**config.mk**
```make
export PLATFORM = asap7
export DESIGN_NAME = lif_neuron_flat
export DESIGN_NICKNAME = d
export VERILOG_FILES = /design/src/rtl/lif_neuron_if.sv /design/src/rtl/lif_neuron.sv /design/src/flat_wrapper.sv
export SDC_FILE = /design/constraint.sdc
export NUM_CORES = 1
export LEC_CHECK = 0
export BUFFER_PORTS_ARGS = -buffer_cell BUFx4_ASAP7_75t_R
export CORE_UTILIZATION = 62
export CORNER = BC
export DETAILED_ROUTE_END_ITERATION = 7
export GPL_ROUTABILITY_DRIVEN = 0
export PLACE_DENSITY = 0.86
export SLEW_MARGIN = 20
export SYNTH_ARGS = -nofsm -noshare
export SYNTH_HDL_FRONTEND = slang
export SYNTH_SLANG_ARGS = --single-unit
```
**constraint.sdc**
```tcl
# times in ps, capacitances in fF
create_clock -name clk -period 770 [get_ports clk]
set_clock_uncertainty 10 [all_clocks]
set_input_delay 77 -clock clk [delete_from_list [all_inputs] [get_ports clk]]
set_output_delay 77 -clock clk [all_outputs]
set_load 2 [all_outputs]
```
**src/rtl/lif_neuron_if.sv**
```systemverilog
// Bundle between the layer controller / axon fabric and one LIF neuron:
// weight write port, axon handshake and spike/potential status.
interface lif_neuron_if #(
    parameter int N_INPUTS = 8,
    parameter int WEIGHT_W = 8,
    parameter int POT_W    = 16,
    parameter int ADDR_W   = (N_INPUTS > 1) ? $clog2(N_INPUTS) : 1
);
    logic                wr_en;
    logic [ADDR_W-1:0]   wr_addr;
    logic [WEIGHT_W-1:0] wr_data;
    logic                axon_valid;
    logic [N_INPUTS-1:0] axon;
    logic                axon_ready;
    logic                spike;
    logic [POT_W-1:0]    potential;
    logic                refract;

    modport master (
        output wr_en, wr_addr, wr_data, axon_valid, axon,
        input  axon_ready, spike, potential, refract
    );

    modport slave (
        input  wr_en, wr_addr, wr_data, axon_valid, axon,
        output axon_ready, spike, potential, refract
    );
endinterface

```
**src/rtl/lif_neuron.sv**
```systemverilog
// Leaky integrate-and-fire neuron: N weighted synapses accumulated serially,
// signed saturating membrane potential, shift-based leak, refractory period.
//
// state     | meaning
// ----------+-------------------------------------------------------------
// S_IDLE    | ready for an axon vector; leak applied on acceptance
// S_ACCUM   | adding weight[k] for each set axon bit, one synapse per cycle
// S_FIRE    | one cycle holding the committed result / spike pulse
// S_REFRACT | one cycle consuming a discarded vector, refract count - 1
module lif_neuron #(
    parameter int N_INPUTS      = 8,
    parameter int WEIGHT_W      = 8,
    parameter int POT_W         = 16,
    parameter int THRESHOLD     = 64,
    parameter int LEAK_SHIFT    = 3,
    parameter int REFRACT_STEPS = 2
) (
    input logic         clk,
    input logic         rst,
    lif_neuron_if.slave bus
);
    localparam int ADDR_W = (N_INPUTS > 1) ? $clog2(N_INPUTS) : 1;
    localparam int RC_W   = (REFRACT_STEPS > 0) ? $clog2(REFRACT_STEPS + 1) : 1;
    localparam logic [ADDR_W-1:0]       K_LAST = ADDR_W'(N_INPUTS - 1);
    localparam logic [RC_W-1:0]         RC_INIT = RC_W'(REFRACT_STEPS);
    localparam logic signed [POT_W-1:0] THRESH  = POT_W'(THRESHOLD);

    typedef enum logic [1:0] {S_IDLE, S_ACCUM, S_FIRE, S_REFRACT} state_t;

    state_t                     state, state_nx;
    logic signed [WEIGHT_W-1:0] weight [N_INPUTS];
    logic [N_INPUTS-1:0]        axon_q;
    logic [ADDR_W-1:0]          k;
    logic signed [POT_W-1:0]    acc;
    logic signed [POT_W-1:0]    potential;
    logic [RC_W-1:0]            refract_cnt;
    logic                       spike;

    logic signed [WEIGHT_W-1:0] w_k;
    logic signed [POT_W:0]      sum_wide;
    logic signed [POT_W-1:0]    sum_sat;
    logic signed [POT_W-1:0]    acc_add;
    logic signed [POT_W-1:0]    leaked;
    logic                       fire;
    logic                       addr_ok;

    always_comb begin
        w_k      = weight[k];
        sum_wide = {acc[POT_W-1], acc} + {{(POT_W + 1 - WEIGHT_W){w_k[WEIGHT_W-1]}}, w_k};
        // One guard bit is enough: a disagreement with the sign bit means overflow.
        if (sum_wide[POT_W] != sum_wide[POT_W-1])
            sum_sat = sum_wide[POT_W] ? {1'b1, {(POT_W-1){1'b0}}} : {1'b0, {(POT_W-1){1'b1}}};
        else
            sum_sat = sum_wide[POT_W-1:0];
        acc_add = axon_q[k] ? sum_sat : acc;
        leaked  = (LEAK_SHIFT == 0) ? potential : potential - (potential >>> LEAK_SHIFT);
        fire    = (acc_add >= THRESH);
        addr_ok = (32'(bus.wr_addr) < 32'(N_INPUTS));
    end

    always_ff @(posedge clk or posedge rst) begin
        if (rst) state <= S_IDLE;
        else     state <= state_nx;
    end

    always_comb begin
        state_nx = state;
        case (state)
            S_IDLE:    if (bus.axon_valid) state_nx = (refract_cnt != '0) ? S_REFRACT : S_ACCUM;
            S_ACCUM:   if (k == K_LAST) state_nx = S_FIRE;
            S_FIRE:    state_nx = S_IDLE;
            S_REFRACT: state_nx = S_IDLE;
            default:   state_nx = S_IDLE;
        endcase
    end

    always_ff @(posedge clk or posedge rst) begin
        if (rst) begin
            for (int i = 0; i < N_INPUTS; i++) weight[i] <= '0;
            axon_q      <= '0;
            k           <= '0;
            acc         <= '0;
            potential   <= '0;
            refract_cnt <= '0;
            spike       <= 1'b0;
        end else begin
            // The read of weight[k] above sees the pre-edge value on a collision.
            if (bus.wr_en && addr_ok) weight[bus.wr_addr] <= bus.wr_data;
            spike <= 1'b0;
            case (state)
                S_IDLE: begin
                    if (bus.axon_valid && refract_cnt == '0) begin
                        axon_q <= bus.axon;
                        acc    <= leaked;
                        k      <= '0;
                    end
                end
                S_ACCUM: begin
                    acc <= acc_add;
                    k   <= k + 1'b1;
                    if (k == K_LAST) begin
                        if (fire) begin
                            spike       <= 1'b1;
                            potential   <= '0;
                            refract_cnt <= RC_INIT;
                        end else begin
                            potential <= acc_add;
                        end
                    end
                end
                S_REFRACT: refract_cnt <= refract_cnt - 1'b1;
                default: ;
            endcase
        end
    end

    assign bus.axon_ready = (state == S_IDLE);
    assign bus.spike      = spike;
    assign bus.potential  = potential;
    assign bus.refract    = (refract_cnt != '0);
endmodule
```
**src/flat_wrapper.sv**
```systemverilog
// flat-port wrapper written by rule: the top's interface ports become plain ports
module lif_neuron_flat 
#(
    parameter int N_INPUTS      = 8,
    parameter int WEIGHT_W      = 8,
    parameter int POT_W         = 16,
    parameter int THRESHOLD     = 64,
    parameter int LEAK_SHIFT    = 3,
    parameter int REFRACT_STEPS = 2
)
  (clk, rst, bus_wr_en, bus_wr_addr, bus_wr_data, bus_axon_valid, bus_axon, bus_axon_ready, bus_spike, bus_potential, bus_refract);
  lif_neuron_if #(.N_INPUTS(N_INPUTS), .WEIGHT_W(WEIGHT_W), .POT_W(POT_W)) bus_i ();
  input logic clk;
  input logic rst;
  input wire logic [$bits(bus_i.wr_en)-1:0] bus_wr_en;
  input wire logic [$bits(bus_i.wr_addr)-1:0] bus_wr_addr;
  input wire logic [$bits(bus_i.wr_data)-1:0] bus_wr_data;
  input wire logic [$bits(bus_i.axon_valid)-1:0] bus_axon_valid;
  input wire logic [$bits(bus_i.axon)-1:0] bus_axon;
  output wire logic [$bits(bus_i.axon_ready)-1:0] bus_axon_ready;
  output wire logic [$bits(bus_i.spike)-1:0] bus_spike;
  output wire logic [$bits(bus_i.potential)-1:0] bus_potential;
  output wire logic [$bits(bus_i.refract)-1:0] bus_refract;
  assign bus_i.wr_en = bus_wr_en;
  assign bus_i.wr_addr = bus_wr_addr;
  assign bus_i.wr_data = bus_wr_data;
  assign bus_i.axon_valid = bus_axon_valid;
  assign bus_i.axon = bus_axon;
  assign bus_axon_ready = bus_i.axon_ready;
  assign bus_spike = bus_i.spike;
  assign bus_potential = bus_i.potential;
  assign bus_refract = bus_i.refract;
  lif_neuron #(.N_INPUTS(N_INPUTS), .WEIGHT_W(WEIGHT_W), .POT_W(POT_W), .THRESHOLD(THRESHOLD), .LEAK_SHIFT(LEAK_SHIFT), .REFRACT_STEPS(REFRACT_STEPS)) u_core (.clk(clk), .rst(rst), .bus(bus_i));
endmodule
```
# ---- Yosys cells after proc, flatten, opt, wreduce, memory -nomap -nowiden
# Cells that the tools add are included.
dict set report word_totals {
  out_inout_bits 19
  in_bits 23
  register_bits 112
}
dict set report classes {
  eq_ne 9
  n_reduce_logical 13
  n_addsub 4
  n_bitwise 2
  order_cmp 5
  mux 26
}
# operator count
set op_table {}
lappend op_table {{$mux 16} 5}
lappend op_table {{$bwmux 64} 1}
lappend op_table {{$pmux 16 s2} 1}
lappend op_table {{$bmux 8 s3} 1}
lappend op_table {{$demux 8 s3} 1}
lappend op_table {{$mux 8} 3}
lappend op_table {{$add 16x8->17} 1}
lappend op_table {{$ge 16x8->1 const B} 1}
lappend op_table {{$sub 16x13->16} 1}
lappend op_table {{$mux 2} 5}
lappend op_table {{$ge 4x4->1 const B} 2}
lappend op_table {{$not 3->4} 2}
lappend op_table {{$reduce_and 2->1} 4}
lappend op_table {{$ne 2x1->1 const B} 3}
lappend op_table {{$pmux 2 s3} 1}
lappend op_table {{$pmux 3 s2} 1}
lappend op_table {{$reduce_bool 2->1} 3}
lappend op_table {{$eq 2x2->1 const B} 2}
lappend op_table {{$logic_not 2->1} 2}
lappend op_table {{$lt 3x4->1 const B} 1}
lappend op_table {{$lt 4x1->1 const B} 1}
lappend op_table {{$mux 1} 4}
lappend op_table {{$pmux 2 s2} 1}
lappend op_table {{$add 3x1->3 const B} 1}
lappend op_table {{other kinds (10)} 11}

# ---- Longest topological paths before layout
# Gate-level depths: netlist of the first run.
dict set report depth {
  depth_word 12
  mapped_depth 27
}

# ---- Least setup slack after synthesis of the first run
# Ideal clock, no wire load.
dict set report synth_timing {
  path_type {flip-flop to flip-flop}
  start {register u_core.k[0]}
  end {register u_core.potential[3] (netlist: u_core.bus.potential[3])}
  arrival_time_ps 561.8
  setup_slack_ps 183.3
  synth_period_minus_slack_ps 586.7
  stages_incl_launch_ff 27
  cell_sequence {DFFASRHQNx1 > INVx3 > BUFx12f > NAND2x1 > OA211x2 > OR4x2 > MAJx2 > AO221x1 > BUFx6f > AOI21x1 > OA21x2 > AO21x1 > OR4x1 > AO21x1 > OAI21x1 > FAx1 > BUFx2 > NOR2x1 > OR2x2 > OR3x1 > AOI21x1 > OR4x1 > AOI22x1 > OR2x2 > OR5x1 > OAI21x1 > AO32x2}
}
dict set report synth_between {
  elab_chain_len 10
}
# element line
set synth_rtl {}
lappend synth_rtl {{from (decl)} lif_neuron.sv:33} ;# logic [ADDR_W-1:0] k;
lappend synth_rtl {{from (signal assigned)} lif_neuron.sv:100} ;# k <= k + 1'b1;
lappend synth_rtl {{$not 3->4 (implied by the code)} lif_neuron.sv:48} ;# w_k = weight[k];
lappend synth_rtl {{$bmux 8 s3} lif_neuron.sv:48}
lappend synth_rtl {{$mux 8 (implied by the code) (2 in a row)} lif_neuron.sv:48}
lappend synth_rtl {{$add 16x8->17} lif_neuron.sv:49} ;# sum_wide = {acc[POT_W-1], acc} + {{(POT_W + 1 - WEIGHT_W){w_k[WEIGHT_W-1]}}, w_k};
lappend synth_rtl {{$mux 16 or $ne 1x1->1 (tied branches)} {lif_neuron.sv:52, lif_neuron.sv:51}}
lappend synth_rtl {{$mux 16} lif_neuron.sv:51} ;# if (sum_wide[POT_W] != sum_wide[POT_W-1])
lappend synth_rtl {{$mux 16} lif_neuron.sv:55} ;# acc_add = axon_q[k] ? sum_sat : acc;
lappend synth_rtl {{$ge 16x8->1} lif_neuron.sv:57} ;# fire = (acc_add >= THRESH);
lappend synth_rtl {{$mux 16} lif_neuron.sv:102} ;# if (fire) begin
lappend synth_rtl {{to (signal assigned)} lif_neuron.sv:83} ;# potential <= '0;
lappend synth_rtl {{to (signal assigned)} lif_neuron.sv:104} ;# potential <= '0;
lappend synth_rtl {{to (signal assigned)} lif_neuron.sv:107} ;# potential <= acc_add;
lappend synth_rtl {{to (decl)} lif_neuron.sv:35} ;# logic signed [POT_W-1:0] potential;
# Parallel ways exist; a longest one is shown, timed or not. The select of a mux whose other input is x is not followed.
# A chain may end at the register's enable or synchronous reset.

# ---- Final worst setup path of the first run
dict set report layout_timing {
  start {register u_core.k[1]}
  end {register u_core.potential[3] (netlist: u_core.bus.potential[3])}
}
# The elaborated chain is that of the path after synthesis.

==> results of run 1 <==
## cell type report
cell class | instances | area, um2 | share of cell area (%)
multi-input combinational | 542 | 57.80 | 49.01
clock buffer | 10 | 1.152 | 0.9768
inverter | 64 | 2.931 | 2.485
tie | 112 | 4.899 | 4.154
clock inverter | 6 | 1.268 | 1.076
tap | 96 | 2.799 | 2.374
timing repair buffer | 46 | 4.622 | 3.919
sequential | 112 | 42.46 | 36.00
## metrics by stage
step / cell area (um2) / hold WS [ps] / utilization [%] / std cells / setup slack (ps)
after floorplan: 112.5 / 36.44 / - / 882 / 183.3
after global placement: 115.5 / 37.77 / 67.92 / 972 / 91.04
after detailed placement: 115.5 / 38.33 / 67.92 / 972 / 75.16
after CTS: 117.9 / 30.16 / 69.34 / 988 / 72.38
after global routing: 117.9 / 28.32 / 69.34 / 988 / 42.29
final: 117.9 / 30.31 / 69.34 / 988 / 61.74
## final timing paths
kind / from / endpoint / slack (ps) / cells past startpoint
setup / recovery: u_core.k[1] / u_core.bus.potential[3] / 62 / 23
hold / removal: bus_axon[0] / u_core.axon_q[0] / 30 / 2
setup reg to reg: u_core.k[1] / u_core.bus.potential[3] / 62 / 23
hold reg to reg: u_core.weight[1] / u_core.weight[1] / 39 / 2
max in group asynchronous: rst / u_core.weight[28] / 561 / 3
min in group asynchronous: rst / u_core.bus.spike / 57 / 2
## metal layers
metal	global-route usage, %	vias to the layer above	wire length, um	share of wire, %
M1	-	2765	-	-
M2	27.78	4446	764	34
M3	24.75	593	1146	52
M4	2.691	58	263	12
M5	2.657	0	45	2.0
M6	0	0	0	0
M7	0	-	0	0
## sequential cells by signal (all words and copies together) (netlist names)
register / cells
u_core.refract_cnt: 2
u_core.acc: 16
u_core.weight: 64
u_core.k: 3
u_core.bus.potential: 16
u_core.bus.spike: 1
u_core.axon_q: 8
u_core.state: 2
## cells in the final DEF, fill, tap and decap left out, types with 7 or more instances in the layout
| master | n |
|---|---|
| OR3x1 | 29 |
| AND3x1 | 15 |
| MAJx2 | 19 |
| DFFASRHQNx1 | 112 |
| AOI21x1 | 13 |
| OA211x2 | 18 |
| BUFx4 | 50 |
| AO21x1 | 46 |
| OR4x1 | 9 |
| AO222x2 | 7 |
| NAND2x1 | 145 |
| OA21x2 | 87 |
| AO33x2 | 12 |
| TIEHIx1 | 112 |
| OAI21x1 | 14 |
| NOR2x1 | 10 |
| XNOR2x2 | 21 |
| AND2x2 | 29 |
| INVx1 | 59 |
| FAx1 | 7 |
## synth_stat cells, drive strengths merged, types with 4 or more instances
master     instances
MAJ               19
OA21              87
OR2                6
AO221              6
AO32               4
OR4               10
INV               64
OAI21             14
OA211             18
AO33              12
AOI211             5
BUF               52
OR3               29
AND3              15
NOR2              10
DFFASRHQN        112
AO22              10
NAND2            145
AND4               6
XNOR2             21
AOI21             13
AO21              47
FA                 7
AND2              30
XOR2               6
AO222              7
## worst max-delay path: cells and delay by family (launching register included)
family | cells | cell delay [ps]
AND/OR/NAND/NOR | 9 | 229
AO/OA/AOI/OAI | 12 | 259
adder cells (fa/ha/maj) | 1 | 68
buffers and inverters | 1 | 31
flip-flops | 1 | 89
## logic make-up (layout without fill, tap and decap cells)
kind of cell,after synthesis,in the layout,synth area share (%)
adders and majority gates,26,26,3.644
AOI/OAI and AO/OA,232,232,24.61
xor gates and xnor gates,27,27,4.023
buffers and inverters,116,126,6.814
and+or+nand+nor,257,257,21.42
other,1,112,0.04064
DFF,112,112,39.45
==> qor.yml, run 1 <==
ys_ff_latch: 112
clock_latency_ps: 54
ioPinCount: 42
layout-drive-gt1-share_pct: 32.17
wl_mm: 2.220
path_clk_slew_ps: 27
synth_top_cell_by_area: "DFFASRHQNx1"
path_max_fanout: 16
slowest_delay_ps: 89
relSlewSlack_pct: 44.48
end_kind: "register"
die-width_um: 15.18
critPathArrivalTime_ps: 741
postCtsSetupBuffers: 0
netlist_area_um2: 107.6
clock-sinks: 112
drc: 0
finalSetupViolations: 0
wl_per_cell_um: 2.247
syn_to_final_growth_pct: 9.563
max-clock-path-buffers: 2
fillers: 889
die_y_um: 15.18
grt_max_degree: 59
drtIter0Drc: 184
finalSetupTns_ps: 0
cts_resized: 0
status: "finished clean"
grt_pass1_vias: 7076
grt_setup_unrepaired: "false"
report.final.hold_viol_count: 0
nNetsFinal: 917
final-max-slew-violation-count: 0
period_share_pct: 91.98
tightest_slew_ps: 177.7
drt_pass1_iterations: 5
grt_pass1_wl_mm: 3.559
cp_data_required_time_ps: 802
hpwl_mm: 1.641
avgSynthCellArea_um2: 0.1396
portBuffers: 41
async_reset_ff_share_pct: 100.0
tritoncts: "done"
yosys.cell_types.count: 47
crit_type: "register to register"
max_freq_ghz: 1.412
period_needed_ps: 708.3
min_path_type: "primary input to register"
ctsHoldBuffers: 0
numCtsBuffers: 9
yosys.area.top_type_share_pct: 39.45
ctsHtreeMaxLevel: 3
startpoint_type: "register"
synthTopCellsByArea: "DFFASRHQNx1, NAND2x1, OA21x2"
vias: 7862
start_util_pct: 63.29
root_buffer: "BUFx4"
rows: 48
slowest_stage: "DFFASRHQNx1"
die-area_um2: 230.3
core_um2: 170.1
synth-seq-area-share_pct: 39.45
overflow: 0
ys_warn_count: 1
ant_nets: 0
crit_top_cell: "OAI21x1"
diodes: 0
vias_per_cell: 7.957
grt_usage_pct: 11.87
cap_violations: 0
yosys_most_used_dff: "DFFASRHQNx1"
path_cells: "INVx4 > AND2x4 > AO33x2 > OAI21x1 > AND4x1 > AO221x1 > AOI21x1 > OA21x2 > AO21x1 > OR4x1 > AO21x1 > OAI21x1 > FAx1 > NOR2x1 > OR2x2 > OR3x1 > AOI21x1 > OR4x1 > AOI22x1 > OR2x2 > OR5x1 > OAI21x1 > AO32x2"
syn_inst: 771
Power of run 1 is not shown: default switching activity piles up to over one toggle a cycle in this logic, so the estimate is an artifact.
==> inputs of run 2 (changes only) <==
--- a/config.mk
+++ b/config.mk
@@ -10,7 +10,7 @@
 export CORNER = BC
 export DETAILED_ROUTE_END_ITERATION = 7
 export GPL_ROUTABILITY_DRIVEN = 0
-export PLACE_DENSITY = 0.86
+export PLACE_DENSITY = 0.88
 export SLEW_MARGIN = 20
 export SYNTH_ARGS = -nofsm -noshare
 export SYNTH_HDL_FRONTEND = slang
==> run 2 against run 1 <==
  * Sequential cell count unchanged
  * Cell count did not move
  * Routed wire length down 2.6%
  * Sequential share of layout area down 0.11 points
  * Utilization rose by 0.21 points
  * Cell area grew 0.31%
  * Die area is the same
  * Highest routed layer unchanged
==> qor.yml, run 2 (same netlist as run 1, synthesis figures left out) <==
status: "finished clean"
tightest_slew_ps: 199.7
ioPinCount: 42
clock-sinks: 112
final_common_cell: "NAND2x1"
cap_violations: 0
grt_pass1_vias: 6973
core_um2: 170.1
die-width_um: 15.18
period_needed_ps: 712.4
postCtsSetupBuffers: 0
drtIter0Drc: 283
nNetsFinal: 917
wl_mm: 2.162
max_freq_ghz: 1.404
max-clock-path-buffers: 2
final_area_um2: 118.3
vias: 7780
fin_util_pct: 69.56
m4_length_um: 284
slowest_delay_ps: 88
grt_usage_pct: 11.70
worst-path-buf-inv: 2
crit_type: "register to register"
m3WireLength_mm: 1.111
crit_top_cell: "OAI21x1"
layout-drive-gt1-share_pct: 32.17
report.final.hold_viol_count: 0
cp_data_required_time_ps: 799
drt_pass1_iterations: 4
crit_family: "compound AO/OA/AOI/OAI gates"
largest_reg_flops: 64
ctsHoldBuffers: 0
numCtsBuffers: 9
top_layer_used: "M5"
grt_setup_unrepaired: "false"
finalSetupTns_ps: 0
die-area_um2: 230.3
final-max-slew-violation-count: 0
tritoncts: "done"
startpoint_type: "register"
grt_max_degree: 59
path_clk_slew_ps: 28
end_kind: "register"
wl_m2_um: 725
diodes: 0
overflow: 0
clock_latency_ps: 54
largest-register: "u_core.weight"
crit_start: "u_core.k[1]"
drc: 0
path_cells: "INVx4 > AND2x4 > AO33x2 > OAI21x1 > AND4x1 > AO221x1 > AOI21x1 > OA21x2 > AO21x1 > OR4x1 > AO21x1 > OAI21x1 > FAx1 > BUFx3 > NOR2x1 > OR2x2 > OR3x1 > AOI21x1 > OR4x1 > AOI22x1 > OR2x2 > OR5x1 > OAI21x1 > AO32x2"
wl_per_cell_um: 2.188
final_cell_mix: "NAND2x1, DFFASRHQNx1, TIEHIx1, OA21x2, INVx1"
min_path_type: "primary input to register"
r2r-start: "u_core.k[1]"
hpwl_mm: 1.580
root_buffer: "BUFx4"
start_util_pct: 63.29
finalSetupViolations: 0
period_share_pct: 92.52
relSlewSlack_pct: 37.61
top_regs: "u_core.weight x64, u_core.acc x16, u_core.bus.potential x16"
critPathArrivalTime_ps: 742
hold_start: "bus_axon[4]"
grt_pass1_wl_mm: 3.479
rows: 48
portBuffers: 41
die_y_um: 15.18
vias_per_cell: 7.874
slowest_stage: "DFFASRHQNx1"
cts_resized: 0
postPlaceCellArea_um2: 115.5
ant_nets: 0
ctsHtreeMaxLevel: 3
path_max_fanout: 16
syn_to_final_growth_pct: 9.902
run 2: cell count changes in the layout (fill, tap and decap cells not counted), sizes merged:
cell,delta
BUF,-1
CKINVDC,+2
INV,-1
run 2: final cells by class:
cell class / count / area [um2]
multi-input cells: 542 / 57.80
fillers: 866 / 51.77
flip-flops and latches: 112 / 42.46
tie cells: 112 / 4.899
repair buffers: 46 / 4.622
inverters: 64 / 2.931
well taps: 96 / 2.799
clock inverters: 7 / 1.866
clock buffers: 9 / 0.9185
run 2: worst paths after layout:
path	endpoint	slack, ps	depth (start not counted)
max in group asynchronous	u_core.weight[28]	566	3
min in group asynchronous	u_core.state[1]	52	2
hold reg to reg	u_core.weight[31]	39	2
hold / removal	u_core.axon_q[4]	31	2
setup / recovery	u_core.bus.potential[3]	58	24
setup reg to reg	u_core.bus.potential[3]	58	24
run 2: per-stage QoR:
| stage | worst slack (ps) | std cells | hold WS, ps |
|---|---|---|---|
| after CTS | 66.67 | 988 | 29.69 |
| final | 57.56 | 988 | 30.74 |
| after floorplan | 183.3 | 882 | 36.44 |
| after detailed placement | 71.32 | 972 | 37.52 |
| after global placement | 82.02 | 972 | 37.54 |
| after global routing | 37.38 | 988 | 27.47 |
run 2: routing by layer:
metal / global-route usage (%) / vias up
M3: 24.38 / 629
M5: 2.352 / 0
M7: 0 / -
M6: 0 / 0
M2: 27.89 / 4330
M4: 2.398 / 54
M1: - / 2767
Power of run 2 is left out for the same reason.
==> inputs of run 3 (changes only) <==
--- a/config.mk
+++ b/config.mk
@@ -10,7 +10,7 @@
 export CORNER = BC
 export DETAILED_ROUTE_END_ITERATION = 7
 export GPL_ROUTABILITY_DRIVEN = 0
-export PLACE_DENSITY = 0.88
+export PLACE_DENSITY = 0.83
 export SLEW_MARGIN = 20
 export SYNTH_ARGS = -nofsm -noshare
 export SYNTH_HDL_FRONTEND = slang
==> run 3 against run 2 <==
  * Cell count stayed put
  * Utilization is 0.39 points lower
  * Routed wire length is 1.5% higher
  * Die area stayed put
  * Register-to-register slack better by 7 ps
  * Largest cell class unchanged
==> qor.yml, run 3 (same netlist as run 1, synthesis figures left out) <==
hpwl_mm: 1.634
final_common_cell: "NAND2x1"
top_layer_used: "M5"
fillers: 877
report.final.hold_viol_count: 0
cts_resized: 0
core_um2: 170.1
nNetsFinal: 917
grt_pass1_wl_mm: 3.532
largest-register: "u_core.weight"
max-clock-path-buffers: 2
grt_setup_unrepaired: "false"
vias: 7760
postCtsSetupBuffers: 0
clock_latency_ps: 52
r2r-end: "u_core.bus.potential[3]"
relSlewSlack_pct: 39.90
ant_nets: 0
cap_violations: 0
diodes: 0
overflow: 0
m4_length_um: 259
finalSetupTns_ps: 0
holdPathStages: 2
grt_pass1_vias: 6997
period_share_pct: 91.66
top_regs: "u_core.weight x64, u_core.acc x16, u_core.bus.potential x16"
wl_mm: 2.194
numCtsBuffers: 9
ctsHoldBuffers: 0
die_y_um: 15.18
min_to: "u_core.axon_q[2]"
syn_to_final_growth_pct: 9.279
m3WireLength_mm: 1.145
root_buffer: "BUFx4"
drc: 0
clock-sinks: 112
r2r-start: "u_core.k[1]"
startpoint_type: "register"
finalSetupViolations: 0
path_clk_slew_ps: 26
tightest_slew_ps: 192.3
layout-drive-gt1-share_pct: 32.17
min_path_type: "primary input to register"
critPathArrivalTime_ps: 736
r2r_slack_ps: 64
grt_max_degree: 63
status: "finished clean"
drt_pass1_iterations: 4
tritoncts: "done"
final_cell_mix: "NAND2x1, DFFASRHQNx1, TIEHIx1, OA21x2, INVx1"
rows: 48
max_freq_ghz: 1.417
crit_type: "register to register"
ioPinCount: 42
final-max-slew-violation-count: 0
rr_worst_depth: 23
largest_reg_flops: 64
end_kind: "register"
period_needed_ps: 705.8
cp_data_required_time_ps: 800
die-area_um2: 230.3
portBuffers: 41
path_max_fanout: 16
wl_per_cell_um: 2.221
wl_m2_um: 739
hold_start: "bus_axon[2]"
ctsHtreeMaxLevel: 3
die-width_um: 15.18
vias_per_cell: 7.854
drtIter0Drc: 186
start_util_pct: 63.29
grt_usage_pct: 11.81
-- run 3: how the worst max path moves through the flow --
| stage | from | endpoint | slack [ps] | cells after the start |
|---|---|---|---|---|
| after global placement | u_core.k[1] | u_core.bus.potential[3] | 91 | 23 |
| final | u_core.k[1] | u_core.bus.potential[3] | 64 | 23 |
| after CTS | u_core.k[1] | u_core.bus.potential[3] | 72 | 23 |
| after detailed placement | u_core.k[1] | u_core.bus.potential[3] | 76 | 23 |
| after floorplan | u_core.k[0] | u_core.bus.potential[3] | 183 | 26 |
| after global routing | u_core.k[1] | u_core.bus.potential[3] | 42 | 23 |
-- run 3: stage by stage --
step / cell area, um2 / util (%) / cells / hold WS (ps) / setup slack (ps)
2_1_floorplan: 112.5 / - / 882 / 36.44 / 183.3
3_3_place_gp: 115.5 / 67.92 / 972 / 37.75 / 90.84
3_5_place_dp: 115.5 / 67.92 / 972 / 37.83 / 75.97
4_1_cts: 117.6 / 69.16 / 988 / 31.07 / 71.66
5_1_grt: 117.6 / 69.16 / 988 / 28.29 / 42.28
6_report: 117.6 / 69.16 / 988 / 31.49 / 64.22
-- run 3: final cells by class --
class | instances | area (um2) | share of cell area [%]
Inverter | 64 | 2.931 | 2.492
Multi-Input combinational cell | 542 | 57.80 | 49.14
Tie cell | 112 | 4.899 | 4.165
Clock buffer | 12 | 1.298 | 1.103
Sequential cell | 112 | 42.46 | 36.10
Clock inverter | 4 | 0.8165 | 0.6942
Timing Repair Buffer | 46 | 4.622 | 3.930
Tap cell | 96 | 2.799 | 2.380
-- run 3: routing by layer --
metal | vias to the layer above | global-route usage (%)
M7 | - | 0
M1 | 2765 | -
M3 | 601 | 24.67
M6 | 0 | 0
M4 | 59 | 3.122
M2 | 4335 | 27.36
M5 | 0 | 2.406
-- run 3: worst max-delay path: stages (launching register included) --
cell	delay, ps
DFFASRHQNx1	88
INVx4	30
AND2x4	24
AO33x2	35
OAI21x1	14
AND4x1	23
AO221x1	38
AOI21x1	29
OA21x2	25
AO21x1	18
OR4x1	27
AO21x1	17
OAI21x1	8
FAx1	70
NOR2x1	25
OR2x2	33
OR3x1	26
AOI21x1	10
OR4x1	15
AOI22x1	11
OR2x2	20
OR5x1	37
OAI21x1	27
AO32x2	27
Power of run 3 is left out for the same reason.
